--- src/rtl/weight_loader_pkg.sv ---
// Shared constants, FSM state type and checksum rule for the weight loader.
// The loader and the threshold network both depend on these widths.
package weight_loader_pkg;

  localparam int W_BITS      = 4;
  localparam int N_W         = 9;
  localparam int FRAME_BEATS = N_W + 1;
  localparam int IDX_BITS    = 4;
  localparam logic [W_BITS-1:0] RESET_W = '0;

  typedef enum logic [1:0] {
    RECV  = 2'd0,
    CHECK = 2'd1,
    DRAIN = 2'd2
  } state_t;

  // Running checksum: unsigned sum of weight nibbles, wrapping at 2^W_BITS.
  function automatic logic [W_BITS-1:0] checksum_add(input logic [W_BITS-1:0] sum,
                                                     input logic [W_BITS-1:0] nibble);
    return sum + nibble;
  endfunction

endpackage

--- src/rtl/weight_loader.sv ---
// Collects a nibble-serial weight frame into a shadow buffer, verifies its
// checksum and commits all nine weights to the output bank in one edge.
module weight_loader
  import weight_loader_pkg::*;
(
  input  logic                     clk,
  input  logic                     rst_n,
  input  logic                     in_valid,
  input  logic [W_BITS-1:0]        in_data,
  input  logic                     in_last,
  output logic                     in_ready,
  output logic signed [W_BITS-1:0] w0,
  output logic signed [W_BITS-1:0] w1,
  output logic signed [W_BITS-1:0] w2,
  output logic signed [W_BITS-1:0] w3,
  output logic signed [W_BITS-1:0] w4,
  output logic signed [W_BITS-1:0] w5,
  output logic signed [W_BITS-1:0] w6,
  output logic signed [W_BITS-1:0] w7,
  output logic signed [W_BITS-1:0] w8,
  output logic                     weights_valid,
  output logic                     load_done,
  output logic                     load_err,
  output logic                     busy
);

  state_t              state_q, state_d;
  logic [IDX_BITS-1:0] idx_q, idx_d;
  logic [W_BITS-1:0]   sum_q, sum_d;
  logic                match_q, match_d;
  logic [W_BITS-1:0]   shadow_q [N_W];
  logic [W_BITS-1:0]   shadow_d [N_W];
  logic [W_BITS-1:0]   w_q [N_W];
  logic [W_BITS-1:0]   w_d [N_W];
  logic                wv_q, wv_d;
  logic                done_q, done_d;
  logic                err_q, err_d;
  logic                accept;

  assign in_ready = (state_q != CHECK);
  assign accept   = in_valid && in_ready;

  always_comb begin
    state_d  = state_q;
    idx_d    = idx_q;
    sum_d    = sum_q;
    match_d  = match_q;
    shadow_d = shadow_q;
    w_d      = w_q;
    wv_d     = wv_q;
    done_d   = 1'b0;
    err_d    = 1'b0;
    case (state_q)
      RECV: begin
        if (accept) begin
          if (idx_q == IDX_BITS'(FRAME_BEATS - 1)) begin
            if (in_last) begin
              match_d = (in_data == sum_q);
              state_d = CHECK;
            end else begin
              err_d   = 1'b1;
              state_d = DRAIN;
            end
          end else if (in_last) begin
            // Early end of frame: the frame is already closed, so no drain.
            err_d = 1'b1;
            idx_d = '0;
            sum_d = '0;
          end else begin
            for (int i = 0; i < N_W; i++) begin
              if (idx_q == IDX_BITS'(i)) shadow_d[i] = in_data;
            end
            sum_d = checksum_add(sum_q, in_data);
            idx_d = idx_q + 1'b1;
          end
        end
      end
      CHECK: begin
        if (match_q) begin
          w_d    = shadow_q;
          wv_d   = 1'b1;
          done_d = 1'b1;
        end else begin
          err_d = 1'b1;
        end
        idx_d   = '0;
        sum_d   = '0;
        state_d = RECV;
      end
      DRAIN: begin
        if (accept && in_last) begin
          idx_d   = '0;
          sum_d   = '0;
          state_d = RECV;
        end
      end
      default: state_d = RECV;
    endcase
  end

  always_ff @(posedge clk) begin
    if (!rst_n) begin
      state_q <= RECV;
      idx_q   <= '0;
      sum_q   <= '0;
      match_q <= 1'b0;
      wv_q    <= 1'b0;
      done_q  <= 1'b0;
      err_q   <= 1'b0;
      for (int i = 0; i < N_W; i++) begin
        shadow_q[i] <= '0;
        w_q[i]      <= RESET_W;
      end
    end else begin
      state_q  <= state_d;
      idx_q    <= idx_d;
      sum_q    <= sum_d;
      match_q  <= match_d;
      wv_q     <= wv_d;
      done_q   <= done_d;
      err_q    <= err_d;
      shadow_q <= shadow_d;
      w_q      <= w_d;
    end
  end

  assign w0 = w_q[0];
  assign w1 = w_q[1];
  assign w2 = w_q[2];
  assign w3 = w_q[3];
  assign w4 = w_q[4];
  assign w5 = w_q[5];
  assign w6 = w_q[6];
  assign w7 = w_q[7];
  assign w8 = w_q[8];

  assign weights_valid = wv_q;
  assign load_done     = done_q;
  assign load_err      = err_q;
  assign busy          = (idx_q != '0) || (state_q != RECV);

endmodule

--- config.mk ---
export PLATFORM = ihp-sg13g2
export DESIGN_NAME = weight_loader
export DESIGN_NICKNAME = d
export VERILOG_FILES = /design/src/rtl/weight_loader_pkg.sv /design/src/rtl/weight_loader.sv
export SDC_FILE = /design/constraint.sdc
export NUM_CORES = 1
export LEC_CHECK = 0
export ABC_AREA = 0
export ABC_CLOCK_PERIOD_IN_PS = 1500
export BUFFER_PORTS_ARGS = -buffer_cell sg13g2_buf_4
export CORE_AREA = 18 18 157 160
export DETAILED_ROUTE_END_ITERATION = 12
export DIE_AREA = 0 0 175 178
export SYNTH_ARGS = -nofsm -noshare
export SYNTH_HDL_FRONTEND = slang
export SYNTH_SLANG_ARGS = --single-unit
--- constraint.sdc ---
create_clock -name clk -period 1.5 [get_ports clk]
set_input_delay 0 -clock clk [delete_from_list [all_inputs] [get_ports clk]]
set_output_delay 0 -clock clk [all_outputs]
set_load 0.005 [all_outputs]
==> impl_metrics.ini, run 1 <==
[outcome]
status = finished, violations left
violations = fanout limit

[clocking]
numCtsBuffers = 17
cts_tree = built
root_buffer = buf_8
clk_latency_ps = 300
cts.sinks = 86
cts_resized = 0
max-clock-path-buffers = 2
cts_hold_buffers = 6
clkTransAtPathRegs_ps = 30
cts_max_level = 4
cts.repair_timing.setup_buffer_count = 0

[critical_path]
worstSetupStartpointType = flip-flop
worstPathMaxFanout = 6
cp-end-kind = flip-flop
r2r_cells = 5
worstPathRequired_ps = 1670
worst-setup-path-type = flip-flop to flip-flop
cp.arrival_ps = 1520

[yosys]
ys_types = 32
ys_seq_area_share_pct = 55.5
synth_most_common_cell = dfrbpq_1
synth_area_um2 = 7590
avgSynthCellArea_um2 = 17.0
yosysWarnings = 1
synth-seq-cells = 86
synth_largest_area_cell = dfrbpq_1
syn-instance-count = 446
synthTopCellsByCount = 86 x dfrbpq_1, 70 x nand2_1, 69 x a21oi_1
synth-main-ff-cell = dfrbpq_1
synth_top_area_share_pct = 55.5
yosys-top-cells-area = dfrbpq_1 55%, a21oi_1 8.2%, nand2_1 6.7%, nand3_1 5.5%, mux2_1 3.6%

[timing]
setup_viol = 0
finalCriticalPeriod_ps = 1350
clock.fmax_mhz = 741
setup-tns-final_ps = 0
slew_headroom_pct = 87.0
post-route-period-util_pct = 89.9
worst_slack_ps = 151
tightest_slew_ps = 325
finalHoldViolations = 0
clock-skew-final_ps = 6.37
rsz0062_at_grt = false
drv_fanout = 1
slew_viol_final = 0

[route]
ant_nets = 0
vias_per_cell = 5.49
drc = 0
firstDrtPassIters = 4
first_iter_violations = 128
wl_per_cell_um = 21.9
routed_wl_mm = 13.5
vias = 3383

[pwr]
p_leak_nw = 658
vdd_drop_max_uv = 9450
power.density_nw_per_um2 = 581
power_mw = 5.63

[final_layout]
layout.nets = 616
seq_area_um2 = 4210
fin_area_um2 = 9690
syn_to_final_growth_pct = 27.7
drive_above_1_share_pct = 11.4
multi_input_area_um2 = 2870
nFillCells = 1138
antennaDiodeCount = 0

[floorplan]
die_h_um = 178
ios = 49
num_rows = 37
tap_cells = 0
die-area_um2 = 31200
core_um2 = 19400
start_util_pct = 39.1
die_x_um = 175

[worst_hold_path]
hold_class = input pin to flip-flop
worstHoldPathCells = 4

[global_routing]
antenna_found_initial = 0
grt_max_degree = 17
grt.busiest_layer = Metal2
grt.overflow.total = 0
use_metal2_pct = 16.0
grt_pass1_vias = 3432
metal4_usage_pct = 0.237
grt_pass1_wl_mm = 21.6
gr-usage-all-layers_pct = 6.17
grt_use_metal3_pct = 9.37

[placed_design]
io_buffers = 48
gp_congestion = 0.466
place_ws_ps = 268
place_area_um2 = 8790
dpl.hpwl_mm = 10.6

[run]
drv_cap = 0
power by group:
group | internal, mW | switching, mW
Combinational | 0.0585 | 0.105
Sequential | 3.13 | 0.00976
Clock | 1.61 | 0.721
Total | 4.80 | 0.835
area by class of cell:
cell class	count	share of cell area (%)
multi-input cells	306	29.6
clock inverters	10	0.561
inverters	16	0.898
tie cells	86	6.44
clock buffers	17	7.73
repair buffers	95	11.3
flip-flops and latches	86	43.5
logic make-up after synthesis:
kind of cell / after synthesis / share of synthesized area, %
muxes: 15 / 3.58
xor gates and xnor gates: 7 / 1.34
AOI/OAI and AO/OA: 90 / 10.9
other: 1 / 0.0956
DFF: 86 / 55.5
and+or+nand+nor: 194 / 22.0
buffers and inverters: 53 / 6.57
metrics by stage:
stage | cells | hold WS (ps) | utilization, %
after global routing | 616 | 43.3 | 50.0
after detailed placement | 583 | 194 | 45.3
after global placement | 583 | 188 | 45.3
final | 616 | 35.5 | 50.0
after CTS | 616 | 20.7 | 50.0
after floorplan | 531 | 125 | -
state kept, by name (all words and copies together), names as in the netlist, 2 cells and up:
signal	count
shadow_q	36
idx_q	4
sum_q	4
w0	4
w1	4
w2	4
w3	4
w4	4
w5	4
w6	4
w7	4
w8	4
state_q	2
cells in the final DEF (no fill, tap or decap), types with 12 or more instances in the layout:
master	count
buf_16	16
and2_1	14
nand2b_1	12
mux2_1	15
nor2_1	17
o21ai_1	16
inv_1	26
a21oi_1	69
tiehi	86
dfrbpq_1	86
nand3_1	46
buf_4	48
buf_1	41
nand2_1	70
critical path, stage by stage (launching register included):
cell           delay (ps)
dfrbpq_1              230
nor2b_1               200
and2_1                180
a21oi_1                90
nor4_1                120
dlygate4sd3_1         410
final timing paths:
| path | from | end | slack (ps) |
|---|---|---|---|
| hold reg to reg | w5[1] | w5[1] | 300 |
| setup reg to reg | idx_q[0] | state_q[1] | 150 |
| hold / removal | in_data[3] | shadow_q[15] | 40 |
| setup / recovery | idx_q[0] | state_q[1] | 150 |
per-layer routing:
| layer | wire [um] | share of wire, % |
|---|---|---|
| Metal3 | 5920 | 44 |
| Metal2 | 7110 | 53 |
| Metal4 | 467 | 3.5 |
| Metal5 | 0 | 0 |
Power figures use the tool's default switching activity.
==> run 2, diff against run 1 <==
--- a/config.mk
+++ b/config.mk
@@ -6,11 +6,12 @@
 export NUM_CORES = 1
 export LEC_CHECK = 0
 export ABC_AREA = 0
-export ABC_CLOCK_PERIOD_IN_PS = 1500
+export ABC_CLOCK_PERIOD_IN_PS = 1700
 export BUFFER_PORTS_ARGS = -buffer_cell sg13g2_buf_4
 export CORE_AREA = 18 18 157 160
 export DETAILED_ROUTE_END_ITERATION = 12
 export DIE_AREA = 0 0 175 178
+export SKIP_LAST_GASP = 1
 export SYNTH_ARGS = -nofsm -noshare
 export SYNTH_HDL_FRONTEND = slang
 export SYNTH_SLANG_ARGS = --single-unit
==> constraint.sdc (replaced) <==
create_clock -name clk -period 1.7 [get_ports clk]
set_input_delay 0 -clock clk [delete_from_list [all_inputs] [get_ports clk]]
set_output_delay 0 -clock clk [all_outputs]
set_load 0.005 [all_outputs]
==> run 2 against run 1 <==
- the flow still finishes with violations (fanout limit)
- utilization is 0.075 points lower
- total power is 12% lower
- clock power is 12% lower
- setup slack better by 180 ps
- routed wire length is 0.73% higher
- critical path depth is 1 higher
- die area stayed put
- cell count is 0.32% lower
- hold slack worse by 21 ps
- cell area is 0.15% lower
- critical path type unchanged
- largest power group unchanged
==> impl_metrics.ini, run 2 (synthesis results as in run 1) <==
[timing]
post-route-period-util_pct = 80.5
finalHoldViolations = 0
setup_viol = 0
clock.fmax_mhz = 731
setup-tns-final_ps = 0
tightest_slew_ps = 317
clock-skew-final_ps = 6.28
rsz0062_at_grt = false
worst_hold_slack_ps = 14.6
slew_headroom_pct = 87.3
slew_viol_final = 0
finalCriticalPeriod_ps = 1370
worst_slack_ps = 331
drv_fanout = 1

[floorplan]
die-area_um2 = 31200
start_util_pct = 39.1
die_x_um = 175
tap_cells = 0
num_rows = 37
ios = 49
die_h_um = 178
core_um2 = 19400

[placed_design]
dpl.hpwl_mm = 10.7
place_ws_ps = 459
io_buffers = 48
dpl.cell_count = 581
place_area_um2 = 8780
gp_congestion = 0.461

[clocking]
clkTransAtPathRegs_ps = 30
cts_tree = built
cts_resized = 0
cts_max_level = 4
clk_latency_ps = 300
root_buffer = buf_8
cts_hold_buffers = 6
cts.repair_timing.setup_buffer_count = 0
cts.sinks = 86
numCtsBuffers = 17
max-clock-path-buffers = 2

[critical_path]
worstPathMaxFanout = 6
cp_top_family = buffers and inverters
worstSetupStartpointType = flip-flop
worst-setup-path-type = flip-flop to flip-flop
r2r_slack_ps = 330
critPathMaxStageDelay_ps = 400
cp_slowest_cell = dlygate4sd3_1
worstPathRequired_ps = 1880
cp.arrival_ps = 1550
cp-end-kind = flip-flop
cp_cell_sequence = buf_1 -> nor2b_1 -> and2_1 -> a21oi_1 -> nor4_1 -> dlygate4sd3_1
cp_num_buf_inv = 2

[final_layout]
drive_above_1_share_pct = 11.4
nFillCells = 1115
top_register = shadow_q
most-common-layout-cells = 86 x dfrbpq_1, 86 x tiehi, 70 x nand2_1, 69 x a21oi_1, 48 x buf_4
largest_reg_flops = 36
antennaDiodeCount = 0
finish.utilization_pct = 49.9
syn_to_final_growth_pct = 27.5
fin_area_um2 = 9680
stdcell_count = 614
layout.nets = 614

[route]
firstDrtPassIters = 6
metal3_length_mm = 5.88
wl_per_cell_um = 22.2
wl_metal4_um = 438
drt-metal2-wl_mm = 7.28
vias = 3343
first_iter_violations = 145
routed_wl_mm = 13.6
drc = 0
ant_nets = 0
vias_per_cell = 5.44

[global_routing]
grt_pass1_wl_mm = 22.4
grt_max_degree = 17
grt.overflow.total = 0
gr-usage-all-layers_pct = 6.37
grt_pass1_vias = 3527
antenna_found_initial = 0

[worst_hold_path]
hold_class = input pin to flip-flop

[run]
drv_cap = 0

[outcome]
violations = fanout limit
status = finished, violations left

[pwr]
p_leak_nw = 663
power.density_nw_per_um2 = 515
vdd_drop_max_uv = 15900
power_mw = 4.98
## run 2: cell type report
class | count | area, um2 | area share (%)
Clock buffer | 17 | 749 | 7.74
Clock inverter | 10 | 54.4 | 0.562
Inverter | 16 | 87.1 | 0.900
Multi-Input combinational cell | 306 | 2870 | 29.7
Sequential cell | 86 | 4210 | 43.5
Tie cell | 86 | 624 | 6.45
Timing Repair Buffer | 93 | 1080 | 11.1
## run 2: worst reg2reg max path, stage delays in order (launching register included)
cell,delay [ps]
dfrbpq_1,210
buf_1,120
nor2b_1,150
and2_1,190
a21oi_1,90
nor4_1,100
dlygate4sd3_1,400
## run 2: worst paths after layout
check | from | endpoint | cells after the start
max | idx_q[1] | state_q[1] | 6
min | in_data[2] | shadow_q[14] | 4
max reg2reg | idx_q[1] | state_q[1] | 6
min reg2reg | w7[1] | w7[1] | 2
## run 2: where the power goes
| part | total (mW) | internal, mW | switching, mW |
|---|---|---|---|
| registers | 2.77 | 2.76 | 0.00875 |
| logic | 0.144 | 0.0516 | 0.0921 |
| clock network | 2.07 | 1.42 | 0.645 |
| total | 4.98 | 4.23 | 0.745 |
## run 2: routing by layer
metal   share of wire (%)  vias to the layer above  GRT usage (%)
Metal5                  0                        -              0
Metal4                3.2                        0         0.0594
Metal3                 43                       65           9.68
Metal2                 54                     1465           16.6
Metal1                  -                     1813              -
